[src/rtl/panel_ctrl_pkg.sv]
// Shared definitions for the front-panel controller: FSM state encoding,
// default timing parameters and a counter-width helper.
package panel_ctrl_pkg;

  typedef enum logic [1:0] {
    ST_IDLE     = 2'd0,
    ST_BUSY     = 2'd1,
    ST_DONE_OK  = 2'd2,
    ST_DONE_ERR = 2'd3
  } state_e;

`ifdef COCOTB_SIM
  localparam int DEF_DEB_CYCLES     = 4;
  localparam int DEF_TIMEOUT_CYCLES = 100;
  localparam int DEF_BLINK_HALF     = 8;
`else
  // 10 ms debounce, 30 s watchdog, 0.25 s blink half-period at 36 MHz
  localparam int DEF_DEB_CYCLES     = 360000;
  localparam int DEF_TIMEOUT_CYCLES = 36000000 * 30;
  localparam int DEF_BLINK_HALF     = 9000000;
`endif

  // Counter width able to hold 0..n-1; never narrower than one bit.
  function automatic int cnt_w(input int n);
    return (n > 1) ? $clog2(n) : 1;
  endfunction

endpackage

[src/rtl/panel_ctrl_if.sv]
// Board-side pins of the front panel plus the ghost_sd handshake.
// master = panel_ctrl, slave = the board / ghost_sd side.
interface panel_ctrl_if;
  logic ibtn;
  logic isuccess;
  logic ifail;
  logic ostart;
  logic oled_busy;
  logic oled_ok;
  logic oled_err;
  logic otimeout;

  modport master (
    input  ibtn, isuccess, ifail,
    output ostart, oled_busy, oled_ok, oled_err, otimeout
  );

  modport slave (
    output ibtn, isuccess, ifail,
    input  ostart, oled_busy, oled_ok, oled_err, otimeout
  );
endinterface

[src/rtl/panel_ctrl_debounce.sv]
// Start-button conditioning: 2-flop synchronizer followed by a counter that
// only accepts a level change after DEB_CYCLES consecutive disagreeing
// samples. press is a registered one-cycle pulse on the accepted rise.
module debounce
  import panel_ctrl_pkg::*;
#(
  parameter int DEB_CYCLES = DEF_DEB_CYCLES
) (
  input  logic iclk,
  input  logic irst,
  input  logic ibtn,
  output logic btn_d,
  output logic press
);

  localparam int CW = cnt_w(DEB_CYCLES);
  localparam logic [CW-1:0] CNT_LAST = CW'(DEB_CYCLES - 1);

  logic          sync1_q, sync1_d;
  logic          sync2_q, sync2_d;
  logic          btn_d_q, btn_d_d;
  logic          press_q, press_d;
  logic [CW-1:0] cnt_q,   cnt_d;

  // Next-state: count disagreement, toggle the level once the count is full.
  always_comb begin
    sync1_d = ibtn;
    sync2_d = sync1_q;
    btn_d_d = btn_d_q;
    press_d = 1'b0;
    cnt_d   = '0;
    if (sync2_q != btn_d_q) begin
      if (cnt_q == CNT_LAST) begin
        btn_d_d = ~btn_d_q;
        press_d = ~btn_d_q;
        cnt_d   = '0;
      end else begin
        cnt_d = cnt_q + CW'(1);
      end
    end
  end

  // State registers with synchronous active-low reset.
  always_ff @(posedge iclk) begin
    if (!irst) begin
      sync1_q <= 1'b0;
      sync2_q <= 1'b0;
      btn_d_q <= 1'b0;
      press_q <= 1'b0;
      cnt_q   <= '0;
    end else begin
      sync1_q <= sync1_d;
      sync2_q <= sync2_d;
      btn_d_q <= btn_d_d;
      press_q <= press_d;
      cnt_q   <= cnt_d;
    end
  end

  assign btn_d = btn_d_q;
  assign press = press_q;

endmodule

[src/rtl/panel_ctrl.sv]
// Front-panel controller: debounced start button -> one-cycle ostart,
// run FSM latching ghost_sd results, run watchdog and LED blink patterns.
// Every output is a flop; LED values are derived from next-state values so
// they change on the same edge as the state.
module panel_ctrl
  import panel_ctrl_pkg::*;
#(
  parameter int DEB_CYCLES     = DEF_DEB_CYCLES,
  parameter int TIMEOUT_CYCLES = DEF_TIMEOUT_CYCLES,
  parameter int BLINK_HALF     = DEF_BLINK_HALF
) (
  input  logic          iclk,
  input  logic          irst,
  panel_ctrl_if.master  pif
);

  localparam int WW = cnt_w(TIMEOUT_CYCLES);
  localparam int BW = cnt_w(BLINK_HALF);
  localparam logic [WW-1:0] WD_LAST    = WW'(TIMEOUT_CYCLES - 1);
  localparam logic [BW-1:0] BLINK_LAST = BW'(BLINK_HALF - 1);

  logic btn_lvl;
  logic press;
  logic start_req;

  debounce #(
    .DEB_CYCLES (DEB_CYCLES)
  ) u_debounce (
    .iclk  (iclk),
    .irst  (irst),
    .ibtn  (pif.ibtn),
    .btn_d (btn_lvl),
    .press (press)
  );

  // press only ever accompanies a high debounced level; gating keeps the pair coherent
  assign start_req = press & btn_lvl;

  state_e        state_q,   state_d;
  logic          ostart_q,  ostart_d;
  logic          busy_q,    busy_d;
  logic          ok_q,      ok_d;
  logic          err_q,     err_d;
  logic          timeout_q, timeout_d;
  logic          phase_q,   phase_d;
  logic [WW-1:0] wd_q,      wd_d;
  logic [BW-1:0] blink_q,   blink_d;

  // Next-state: free-running blink, FSM transitions, watchdog, LED decode.
  always_comb begin
    state_d   = state_q;
    ostart_d  = 1'b0;
    timeout_d = timeout_q;
    wd_d      = wd_q;

    if (blink_q == BLINK_LAST) begin
      blink_d = '0;
      phase_d = ~phase_q;
    end else begin
      blink_d = blink_q + BW'(1);
      phase_d = phase_q;
    end

    case (state_q)
      ST_BUSY: begin
        // a result flag beats watchdog expiry; ifail beats isuccess
        if (pif.ifail) begin
          state_d = ST_DONE_ERR;
        end else if (pif.isuccess) begin
          state_d = ST_DONE_OK;
        end else if (wd_q == WD_LAST) begin
          state_d   = ST_DONE_ERR;
          timeout_d = 1'b1;
        end else begin
          wd_d = wd_q + WW'(1);
        end
      end
      default: begin
        // result flags are ignored here, so stale levels from a past run are harmless
        if (start_req) begin
          state_d   = ST_BUSY;
          ostart_d  = 1'b1;
          timeout_d = 1'b0;
          wd_d      = '0;
          blink_d   = '0;
          phase_d   = 1'b1;
        end
      end
    endcase

    busy_d = (state_d == ST_BUSY) && phase_d;
    ok_d   = (state_d == ST_DONE_OK);
    err_d  = (state_d == ST_DONE_ERR) && (!timeout_d || phase_d);
  end

  // FSM and output registers with synchronous active-low reset.
  always_ff @(posedge iclk) begin
    if (!irst) begin
      state_q   <= ST_IDLE;
      ostart_q  <= 1'b0;
      busy_q    <= 1'b0;
      ok_q      <= 1'b0;
      err_q     <= 1'b0;
      timeout_q <= 1'b0;
      phase_q   <= 1'b0;
      wd_q      <= '0;
      blink_q   <= '0;
    end else begin
      state_q   <= state_d;
      ostart_q  <= ostart_d;
      busy_q    <= busy_d;
      ok_q      <= ok_d;
      err_q     <= err_d;
      timeout_q <= timeout_d;
      phase_q   <= phase_d;
      wd_q      <= wd_d;
      blink_q   <= blink_d;
    end
  end

  assign pif.ostart    = ostart_q;
  assign pif.oled_busy = busy_q;
  assign pif.oled_ok   = ok_q;
  assign pif.oled_err  = err_q;
  assign pif.otimeout  = timeout_q;

endmodule
[src/flat_wrapper.sv]
// flat-port wrapper written by rule: the top's interface ports become plain ports
module panel_ctrl_flat import panel_ctrl_pkg::*;
#(
  parameter int DEB_CYCLES     = DEF_DEB_CYCLES,
  parameter int TIMEOUT_CYCLES = DEF_TIMEOUT_CYCLES,
  parameter int BLINK_HALF     = DEF_BLINK_HALF
)
  (iclk, irst, pif_ibtn, pif_isuccess, pif_ifail, pif_ostart, pif_oled_busy, pif_oled_ok, pif_oled_err, pif_otimeout);
  panel_ctrl_if pif_i ();
  input  logic iclk;
  input  logic irst;
  input wire logic [$bits(pif_i.ibtn)-1:0] pif_ibtn;
  input wire logic [$bits(pif_i.isuccess)-1:0] pif_isuccess;
  input wire logic [$bits(pif_i.ifail)-1:0] pif_ifail;
  output wire logic [$bits(pif_i.ostart)-1:0] pif_ostart;
  output wire logic [$bits(pif_i.oled_busy)-1:0] pif_oled_busy;
  output wire logic [$bits(pif_i.oled_ok)-1:0] pif_oled_ok;
  output wire logic [$bits(pif_i.oled_err)-1:0] pif_oled_err;
  output wire logic [$bits(pif_i.otimeout)-1:0] pif_otimeout;
  assign pif_i.ibtn = pif_ibtn;
  assign pif_i.isuccess = pif_isuccess;
  assign pif_i.ifail = pif_ifail;
  assign pif_ostart = pif_i.ostart;
  assign pif_oled_busy = pif_i.oled_busy;
  assign pif_oled_ok = pif_i.oled_ok;
  assign pif_oled_err = pif_i.oled_err;
  assign pif_otimeout = pif_i.otimeout;
  panel_ctrl #(.DEB_CYCLES(DEB_CYCLES), .TIMEOUT_CYCLES(TIMEOUT_CYCLES), .BLINK_HALF(BLINK_HALF)) u_core (.iclk(iclk), .irst(irst), .pif(pif_i));
endmodule
[config.mk]
export PLATFORM = asap7
export DESIGN_NAME = panel_ctrl_flat
export DESIGN_NICKNAME = d
export VERILOG_FILES = /design/src/rtl/panel_ctrl_pkg.sv /design/src/rtl/panel_ctrl_if.sv /design/src/rtl/panel_ctrl_debounce.sv /design/src/rtl/panel_ctrl.sv /design/src/flat_wrapper.sv
export SDC_FILE = /design/constraint.sdc
export NUM_CORES = 1
export LEC_CHECK = 0
export ABC_AREA = 1
export ABC_CLOCK_PERIOD_IN_PS = 280
export BUFFER_PORTS_ARGS = -buffer_cell BUFx2_ASAP7_75t_R
export CORE_UTILIZATION = 63
export CORNER = BC
export CTS_CLUSTER_DIAMETER = 30
export DETAILED_ROUTE_END_ITERATION = 8
export PLACE_DENSITY = 0.82
export SLEW_MARGIN = 20
export SYNTH_ARGS = -nofsm -noshare
export SYNTH_HDL_FRONTEND = slang
export SYNTH_SLANG_ARGS = --single-unit
[constraint.sdc]
# times in ps, capacitances in fF
create_clock -name iclk -period 280 [get_ports iclk]
set_input_delay 56 -clock iclk [delete_from_list [all_inputs] [get_ports iclk]]
set_output_delay 56 -clock iclk [all_outputs]
set_load 5 [all_outputs]
==> results.yml, run 1 <==
run_status:
  outcome: "complete, no violations"
timing:
  setup_violations: 0
  rsz0062_at_grt: "no"
  hold_viol_final: 0
  final.setup.tns_ps: 0
  max_slew.worst_pin.slew_ps: 96.2
  min_period_over_period_pct: 86.3
  layout_setup_ws_ps: 38.4
  max_freq_mhz: 4140
  min_period_ps: 242
  report.final.slew_viol_count: 0
  finClkSkew_ps: 3.76
  relSlewSlack_pct: 69.9
run:
  maxCapViolCount: 0
clock_network:
  h-tree-depth: 3
  clock_latency_ps: 48
  tritoncts: "done"
  cts.path.max_buffers: 2
  cts_setup_buffers: 0
  ctsResizeCount: 0
  cts.sinks: 86
  cts_buffers: 9
  clkTransAtPathRegs_ps: 21
  holdBufCountCts: 0
  cts_root_buffer: "BUFx4"
yosys:
  synth_common_cells: "NOR2x1 (106), INVx1 (93), DFFHQNx1 (86)"
  ys_top_cells_by_area: "DFFHQNx1 (35%), NOR2x1 (13%), NAND2x1 (8.9%)"
  ys_ff_latch: 86
  ys_seq_area_share_pct: 34.6
  yosysMostFrequentCell: "NOR2x1"
  async_flop_share_pct: 0
  avgSynthCellArea_sq_um: 0.121
  syn-num-nets: 605
  netlist_area_sq_um: 72.4
  synth_largest_area_cell: "DFFHQNx1"
  synth_cells: 600
  ys.flop_type: "DFFHQNx1"
  synth_cell_types: 28
  ys_warn_count: 1
  synth_top_area_share_pct: 34.6
placement:
  dp_hpwl_microns: 815
  portBuffers: 9
  pre_cts_slack_ps: 37.9
  gp_congestion: 0.552
  dpl.cell_count: 684
pwr:
  swShare_pct: 23.5
  p_switching_mw: 0.187
  leakage_nw: 45.3
  vdd_drop_max_mv: 5.30
  power.density_mw_per_mm2: 10400
  internal_power_mw: 0.611
  power_frac_clock_pct: 38.4
  seqPwrFrac_pct: 58.0
  power_frac_comb_pct: 3.6
die:
  row_count: 39
  io_pins: 10
  die_w_microns: 12.7
  die_y_microns: 12.7
  floorplan.initialDensity_pct: 64.3
  core-area_sq_um: 113
  die_area_sq_um: 162
setup_path:
  path_class: "reg -> reg"
  worstPathMaxFanout: 9
  crit_arrival_ps: 282
  cp-end-kind: "flop"
  crit_required_ps: 320
  worstReg2RegStart: "u_core.blink_q[0]"
  r2r_slack_ps: 38
  crit_path_cell_trace: "NOR2x1 > AND3x1 > NAND3x2 > INVx1 > NAND2x1 > NAND2x1 > INVx2 > OAI21x1 > NOR2x1"
  endpoint: "u_core.blink_q[17]"
  crit_path_start_kind: "flop"
  timing.rr.end: "u_core.blink_q[17]"
  rr_worst_depth: 9
  crit_slowest_cell: "DFFHQNx1"
  startpoint: "u_core.blink_q[0]"
  max_stage_delay_ps: 47
global_route:
  gr-total-overflow: 0
  globalRouteTotalUtil_pct: 8.44
  grt_max_degree: 16
  grt_pass1_vias: 4359
  grt_pass1_wl_microns: 1840
route:
  m2Wirelength_microns: 428
  wl_per_cell_microns: 1.51
  final_antenna_net_count: 0
  routed_via_density: 6.30
  via_count: 4403
  drc: 0
  wl_m3_microns: 551
  wirelength_microns: 1050
  wl_m4_microns: 53
  drt_iter0_drc: 79
  drt_pass1_iterations: 4
cells_and_area:
  layout.cells.non_filler: 699
  ff_latch_area_sq_um: 25.1
  num-nets-final: 622
  multiInputGateArea_sq_um: 41.8
  drive_above_1_share_pct: 18.2
  fillers: 590
  diodes: 0
  area_growth_pct: 5.94
hold_path:
  min_path_type: "in -> reg"
[cell type report]
type	instances	area share, %
timing repair buffer	18	1.88
clock buffer	11	1.86
sequential	86	32.7
multi-input combinational	405	54.5
tap	78	2.97
clock inverter	4	0.456
inverter	97	5.61
[power by group through the flow]
| stage | logic (mW) | registers, mW | clock network (mW) |
|---|---|---|---|
| 2_1_floorplan | 0.0242 | 0.482 | 0 |
| 3_3_place_gp | 0.0283 | 0.482 | 0 |
| 6_report | 0.0285 | 0.464 | 0.307 |
| 5_1_grt | 0.0299 | 0.463 | 0.322 |
| 3_5_place_dp | 0.0286 | 0.482 | 0 |
| 4_1_cts | 0.0287 | 0.464 | 0.310 |
[layer usage]
layer	track usage [%]	share of wire (%)	vias to the layer above
M5	2.50	1.6	2
M3	18.1	52	122
M6	0	0.19	0
M1	-	-	1910
M7	0	0	-
M4	1.54	5.0	16
M2	18.8	41	2353
[placed cells by master, fill, tap and decap left out, types with 6 or more instances in the layout]
cell type / netlist / layout
DFFHQNx1: 86 / 86
AO21x1: 17 / 17
AND3x1: 40 / 40
NOR3x1: 11 / 11
BUFx3: 2 / 9
INVx1: 93 / 93
OA21x2: 16 / 16
NAND3x1: 17 / 17
XOR2x2: 14 / 14
OAI21x1: 13 / 13
AND2x2: 27 / 27
NAND2x1: 74 / 74
NOR2x2: 6 / 6
BUFx4: 0 / 9
AOI21x1: 38 / 38
NOR2x1: 106 / 106
BUFx2: 6 / 10
AND4x1: 8 / 8
[state kept, by name, summed over array words and instances, names as in the netlist]
| signal | cells |
|---|---|
| u_core.pif.oled_busy | 1 |
| u_core.phase_q | 1 |
| u_core.pif.oled_err | 1 |
| u_core.pif.oled_ok | 1 |
| u_core.u_debounce.press | 1 |
| u_core.u_debounce.sync1_q | 1 |
| u_core.pif.otimeout | 1 |
| u_core.state_q | 2 |
| u_core.u_debounce.btn_d | 1 |
| u_core.u_debounce.sync2_q | 1 |
| u_core.u_debounce.cnt_q | 19 |
| u_core.wd_q | 31 |
| u_core.blink_q | 24 |
| u_core.pif.ostart | 1 |
[critical path, delay by kind of cell (launching register included)]
kind / cells / cell delay, ps
buf+inv: 2 / 42
flops: 1 / 47
compound gates: 1 / 14
simple gates: 6 / 125
[cell families after synthesis]
kind of cell,Yosys count,synth area share (%)
flip-flops,86,34.6
AO/OA/AOI/OAI,85,12.7
AND/OR/NAND/NOR,304,41.5
XOR/XNOR,16,3.55
buffers and inverters,109,7.59
[how the worst min path moves through the flow]
stage                              start                   endpoint  slack [ps]  cells after the start
2_1_floorplan  u_core.u_debounce.sync1_q  u_core.u_debounce.sync2_q          33                      1
3_3_place_gp   u_core.u_debounce.sync1_q  u_core.u_debounce.sync2_q          33                      1
3_5_place_dp   u_core.u_debounce.sync1_q  u_core.u_debounce.sync2_q          33                      1
4_1_cts                         pif_ibtn  u_core.u_debounce.sync1_q          16                      2
5_1_grt                         pif_ibtn  u_core.u_debounce.sync1_q          14                      2
6_report                        pif_ibtn  u_core.u_debounce.sync1_q          17                      2
[metrics by stage]
stage	area [sq um]	hold WS, ps	power [mW]	util (%)
after detailed placement	74.9	33.2	0.511	66.5
after floorplan	72.4	32.8	0.506	-
after global placement	74.9	33.1	0.511	66.5
final	76.7	16.5	0.799	68.1
after global routing	76.7	14.0	0.815	68.1
after CTS	76.7	15.9	0.802	68.1
Power figures use the tool's default switching activity.
==> run 2: changes to the inputs <==
--- a/config.mk
+++ b/config.mk
@@ -6,13 +6,14 @@
 export NUM_CORES = 1
 export LEC_CHECK = 0
 export ABC_AREA = 1
-export ABC_CLOCK_PERIOD_IN_PS = 280
+export ABC_CLOCK_PERIOD_IN_PS = 270
 export BUFFER_PORTS_ARGS = -buffer_cell BUFx2_ASAP7_75t_R
+export CORE_MARGIN = 1.2
 export CORE_UTILIZATION = 63
 export CORNER = BC
 export CTS_CLUSTER_DIAMETER = 30
 export DETAILED_ROUTE_END_ITERATION = 8
-export PLACE_DENSITY = 0.82
+export PLACE_DENSITY = 0.87
 export SLEW_MARGIN = 20
 export SYNTH_ARGS = -nofsm -noshare
 export SYNTH_HDL_FRONTEND = slang
==> constraint.sdc (replaced) <==
# times in ps, capacitances in fF
create_clock -name iclk -period 270 [get_ports iclk]
set_input_delay 54 -clock iclk [delete_from_list [all_inputs] [get_ports iclk]]
set_output_delay 54 -clock iclk [all_outputs]
set_load 5 [all_outputs]
==> run 2 against run 1 <==
Die area grew 6.4%. Highest routed layer is now M5. Critical endpoint is now u_core.wd_q[13]. Routed wire length grew 2.9%. Global-route usage shrank 0.47 points.
==> results.yml, run 2 (synthesized netlist as in run 1, its figures left out) <==
clock_network:
  clock_latency_ps: 50
  cts.sinks: 86
  h-tree-depth: 3
  cts_root_buffer: "BUFx4"
  holdBufCountCts: 0
  cts_setup_buffers: 0
  clkTransAtPathRegs_ps: 19
  cts_buffers: 9
  ctsResizeCount: 0
  tritoncts: "done"
  cts.path.max_buffers: 2
route:
  final_antenna_net_count: 0
  routed_via_density: 6.36
  wirelength_microns: 1090
  m2Wirelength_microns: 435
  via_count: 4448
  maxUsedRoutingLayer: "M5"
  wl_m4_microns: 63
  drt_iter0_drc: 68
  wl_per_cell_microns: 1.55
  drt_pass1_iterations: 4
  wl_m3_microns: 571
  drc: 0
run:
  maxCapViolCount: 0
setup_path:
  crit_path_start_kind: "flop"
  crit_path_cell_trace: "NOR2x2 > NAND2x2 > NOR2x2 > INVx2 > NOR2x1 > AOI21x1 > AOI21x1 > BUFx3 > OA21x2 > NOR2x1"
  path_class: "reg -> reg"
  worstPathMaxFanout: 12
  max_stage_delay_ps: 52
  cp-end-kind: "flop"
  crit_required_ps: 312
  crit_slowest_cell: "DFFHQNx1"
  crit_arrival_ps: 288
placement:
  place_area_sq_um: 75.1
  portBuffers: 9
  gp_congestion: 0.548
  dp_hpwl_microns: 837
global_route:
  grt_max_degree: 20
  grt_pass1_wl_microns: 1880
  globalRouteTotalUtil_pct: 7.98
  gr-total-overflow: 0
  grt_pass1_vias: 4380
die:
  io_pins: 10
  floorplan.initialDensity_pct: 64.6
  row_count: 39
  core-area_sq_um: 112
  die_w_microns: 13.1
  die_area_sq_um: 172
  die_y_microns: 13.1
timing:
  finClkSkew_ps: 4.14
  min_period_over_period_pct: 91.3
  relSlewSlack_pct: 68.4
  max_freq_mhz: 4060
  report.final.slew_viol_count: 0
  final.setup.tns_ps: 0
  min_period_ps: 247
  hold_viol_final: 0
  rsz0062_at_grt: "no"
  max_slew.worst_pin.slew_ps: 101
  setup_violations: 0
cells_and_area:
  fin_area_sq_um: 77.3
  diodes: 0
  top_register: "u_core.wd_q"
  final_cell_mix: "NOR2x1 (106), INVx1 (93), DFFHQNx1 (86)"
  final_common_cell: "NOR2x1"
  num-nets-final: 623
  area_growth_pct: 6.77
  drive_above_1_share_pct: 18.2
  largest_reg_flops: 31
  top_regs: "u_core.wd_q (31), u_core.blink_q (24), u_core.u_debounce.cnt_q (19)"
  fillers: 572
pwr:
  power.density_mw_per_mm2: 11400
  design_power_total_mw: 0.883
  vdd_drop_max_mv: 10.3
  leakage_nw: 46.2
hold_path:
  min_path_type: "in -> reg"
run_status:
  outcome: "complete, no violations"
[run 2: cell count changes in the layout (fill, tap and decap cells not counted), sizes merged]
cell | previous run | this run
INV | 101 | 98
BUF | 29 | 32
[run 2: through the flow]
stage	setup slack [ps]	instances	hold slack, ps	utilization, %
floorplan	52.5	600	32.8	-
global placement	19.0	685	33.2	67.0
detailed placement	14.9	685	34.0	67.0
CTS	24.3	699	14.3	69.0
global route	13.2	699	11.9	69.0
finish	23.4	699	14.7	69.0
[run 2: path summary, 6_finish.rpt]
kind	to	slack, ps	depth (start not counted)	start
max	u_core.wd_q[13]	23	10	u_core.wd_q[0]
min	u_core.u_debounce.sync1_q	15	2	pif_ibtn
max reg2reg	u_core.wd_q[13]	23	10	u_core.wd_q[0]
min reg2reg	u_core.u_debounce.sync2_q	34	1	u_core.u_debounce.sync1_q
[run 2: power breakdown]
part           internal, mW  total (mW)  switching, mW
Sequential            0.480       0.481        0.00182
Combinational        0.0110      0.0291         0.0180
Clock                 0.209       0.372          0.163
[run 2: cell type report]
class                   instances  area [sq um]  area share [%]
clock buffers                  13          2.10            2.72
clock inverters                 1        0.0729          0.0943
inverters                      97          4.30            5.57
multi-input cells             405          41.8            54.1
flip-flops and latches         86          25.1            32.5
well taps                      78          2.27            2.94
repair buffers                 19          1.65            2.13
[run 2: worst max-delay path: cells and delay by family, from the launching register on]
family | cells | cell delay, ps
DFF | 1 | 52
AOI/OAI and AO/OA | 3 | 67
and+or+nand+nor | 5 | 73
buffers and inverters | 2 | 42
[run 2: routing by layer]
layer | vias to the layer above | global-route usage (%)
M7 | - | 0
M6 | 0 | 0
M5 | 0 | 1.71
M4 | 22 | 2.41
M3 | 142 | 17.2
M2 | 2374 | 17.2
M1 | 1910 | -
==> run 3: changes to the inputs <==
--- a/config.mk
+++ b/config.mk
@@ -6,14 +6,14 @@
 export NUM_CORES = 1
 export LEC_CHECK = 0
 export ABC_AREA = 1
-export ABC_CLOCK_PERIOD_IN_PS = 270
+export ABC_CLOCK_PERIOD_IN_PS = 310
 export BUFFER_PORTS_ARGS = -buffer_cell BUFx2_ASAP7_75t_R
 export CORE_MARGIN = 1.2
-export CORE_UTILIZATION = 63
+export CORE_UTILIZATION = 65
 export CORNER = BC
 export CTS_CLUSTER_DIAMETER = 30
 export DETAILED_ROUTE_END_ITERATION = 8
-export PLACE_DENSITY = 0.87
+export PLACE_DENSITY = 0.89
 export SLEW_MARGIN = 20
 export SYNTH_ARGS = -nofsm -noshare
 export SYNTH_HDL_FRONTEND = slang
==> constraint.sdc (replaced) <==
# times in ps, capacitances in fF
create_clock -name iclk -period 310 [get_ports iclk]
set_input_delay 62 -clock iclk [delete_from_list [all_inputs] [get_ports iclk]]
set_output_delay 62 -clock iclk [all_outputs]
set_load 5 [all_outputs]
==> run 3 against run 2 <==
Sequential share of layout area rose by 0.080 points. Critical path depth shrank 1. Core utilization increased by 2.7 points. Cell count shrank 0.29%. Register-to-register slack better by 21 ps.
==> results.yml, run 3 (synthesized netlist as in run 1, its figures left out) <==
run_status:
  outcome: "complete, no violations"
pwr:
  swShare_pct: 21.4
  leakage_nw: 45.8
  design_power_total_mw: 0.782
  seqPwrFrac_pct: 53.6
  power_frac_clock_pct: 43.1
  p_switching_mw: 0.168
  power_frac_comb_pct: 3.3
  vdd_drop_max_mv: 4.77
  internal_power_mw: 0.614
  power.density_mw_per_mm2: 10100
die:
  die_y_microns: 13.0
  floorplan.initialDensity_pct: 67.3
  die_area_sq_um: 168
  core-area_sq_um: 107
  row_count: 38
  io_pins: 10
  die_w_microns: 13.0
route:
  drc: 0
  maxUsedRoutingLayer: "M5"
  m2Wirelength_microns: 414
  via_count: 4500
  drt_pass1_iterations: 2
  wl_m3_microns: 559
  wl_per_cell_microns: 1.52
  final_antenna_net_count: 0
  drt_iter0_drc: 97
  wirelength_microns: 1060
  routed_via_density: 6.46
  wl_m4_microns: 61
timing:
  max_freq_mhz: 3770
  max_slew.worst_pin.slew_ps: 121
  final.setup.tns_ps: 0
  min_period_ps: 265
  rsz0062_at_grt: "no"
  setup_violations: 0
  finClkSkew_ps: 4.89
  min_period_over_period_pct: 85.5
  relSlewSlack_pct: 62.1
  fin_hold_ws_ps: 22.8
  report.final.slew_viol_count: 0
  hold_viol_final: 0
cells_and_area:
  diodes: 0
  final_common_cell: "NOR2x1"
  multiInputGateArea_sq_um: 41.8
  ff_latch_area_sq_um: 25.1
  num-nets-final: 621
  fin_util_pct: 71.7
  final_cell_mix: "NOR2x1 (106), INVx1 (93), DFFHQNx1 (86)"
  drive_above_1_share_pct: 18.2
  largest_reg_flops: 31
  top_register: "u_core.wd_q"
  top_regs: "u_core.wd_q (31), u_core.blink_q (24), u_core.u_debounce.cnt_q (19)"
  fillers: 525
  area_growth_pct: 6.51
global_route:
  grt_pass1_vias: 4496
  gr-total-overflow: 0
  grt_max_degree: 19
  globalRouteTotalUtil_pct: 8.44
  grt_pass1_wl_microns: 1900
run:
  maxCapViolCount: 0
clock_network:
  cts.path.max_buffers: 2
  cts.sinks: 86
  cts_buffers: 9
  ctsResizeCount: 0
  tritoncts: "done"
  holdBufCountCts: 0
  h-tree-depth: 3
  clkTransAtPathRegs_ps: 31
  cts_setup_buffers: 0
  clock_latency_ps: 49
  cts_root_buffer: "BUFx2"
setup_path:
  worstPathMaxFanout: 18
  cp-end-kind: "flop"
  crit_arrival_ps: 301
  path_class: "reg -> reg"
  crit_path_start_kind: "flop"
  crit_required_ps: 346
placement:
  gp_congestion: 0.556
  portBuffers: 9
  dp_hpwl_microns: 811
hold_path:
  min_path_type: "in -> reg"
[run 3: power by group through the flow]
stage	registers, mW	clock network, mW	logic (mW)
2_1_floorplan	0.436	0	0.0219
3_3_place_gp	0.436	0	0.0250
3_5_place_dp	0.436	0	0.0254
4_1_cts	0.419	0.339	0.0255
5_1_grt	0.419	0.353	0.0268
6_report	0.419	0.337	0.0255
[run 3: routing by layer]
layer / vias up / global-route usage (%)
M7: - / 0
M6: 0 / 0
M5: 0 / 2.90
M4: 20 / 1.53
M3: 153 / 18.0
M2: 2419 / 18.6
M1: 1908 / -
[run 3: worst paths after layout]
check / slack (ps) / depth (start not counted) / to / from
worst max-delay path: 45 / 9 / u_core.wd_q[6] / u_core.wd_q[0]
worst min-delay path: 23 / 2 / u_core.u_debounce.sync1_q / pif_ibtn
worst max register to register: 45 / 9 / u_core.wd_q[6] / u_core.wd_q[0]
worst min register to register: 35 / 1 / u_core.u_debounce.sync2_q / u_core.u_debounce.sync1_q
[run 3: layout make-up]
cell class | instances | share of cell area, %
clock buffer | 15 | 2.89
sequential | 86 | 32.5
clock inverter | 1 | 0.132
tap | 76 | 2.87
timing repair buffer | 17 | 1.76
inverter | 97 | 5.58
multi-input combinational | 405 | 54.2
[run 3: worst max-delay path, cell delays in order, from the launching register on]
cell	delay [ps]
DFFHQNx1	55
NOR2x2	20
NAND2x2	17
NOR2x2	20
NAND2x1	16
OAI21x1	11
OAI21x1	43
BUFx3	39
NAND2x1	12
AOI21x1	10
[run 3: metrics by stage]
stage / std cells / setup WS [ps] / instance area [sq um]
after CTS: 697 / 48.9 / 77.1
after detailed placement: 681 / 49.2 / 74.8
after global placement: 681 / 54.8 / 74.8
after global routing: 697 / 35.5 / 77.1
after floorplan: 600 / 87.2 / 72.4
final: 697 / 44.9 / 77.1
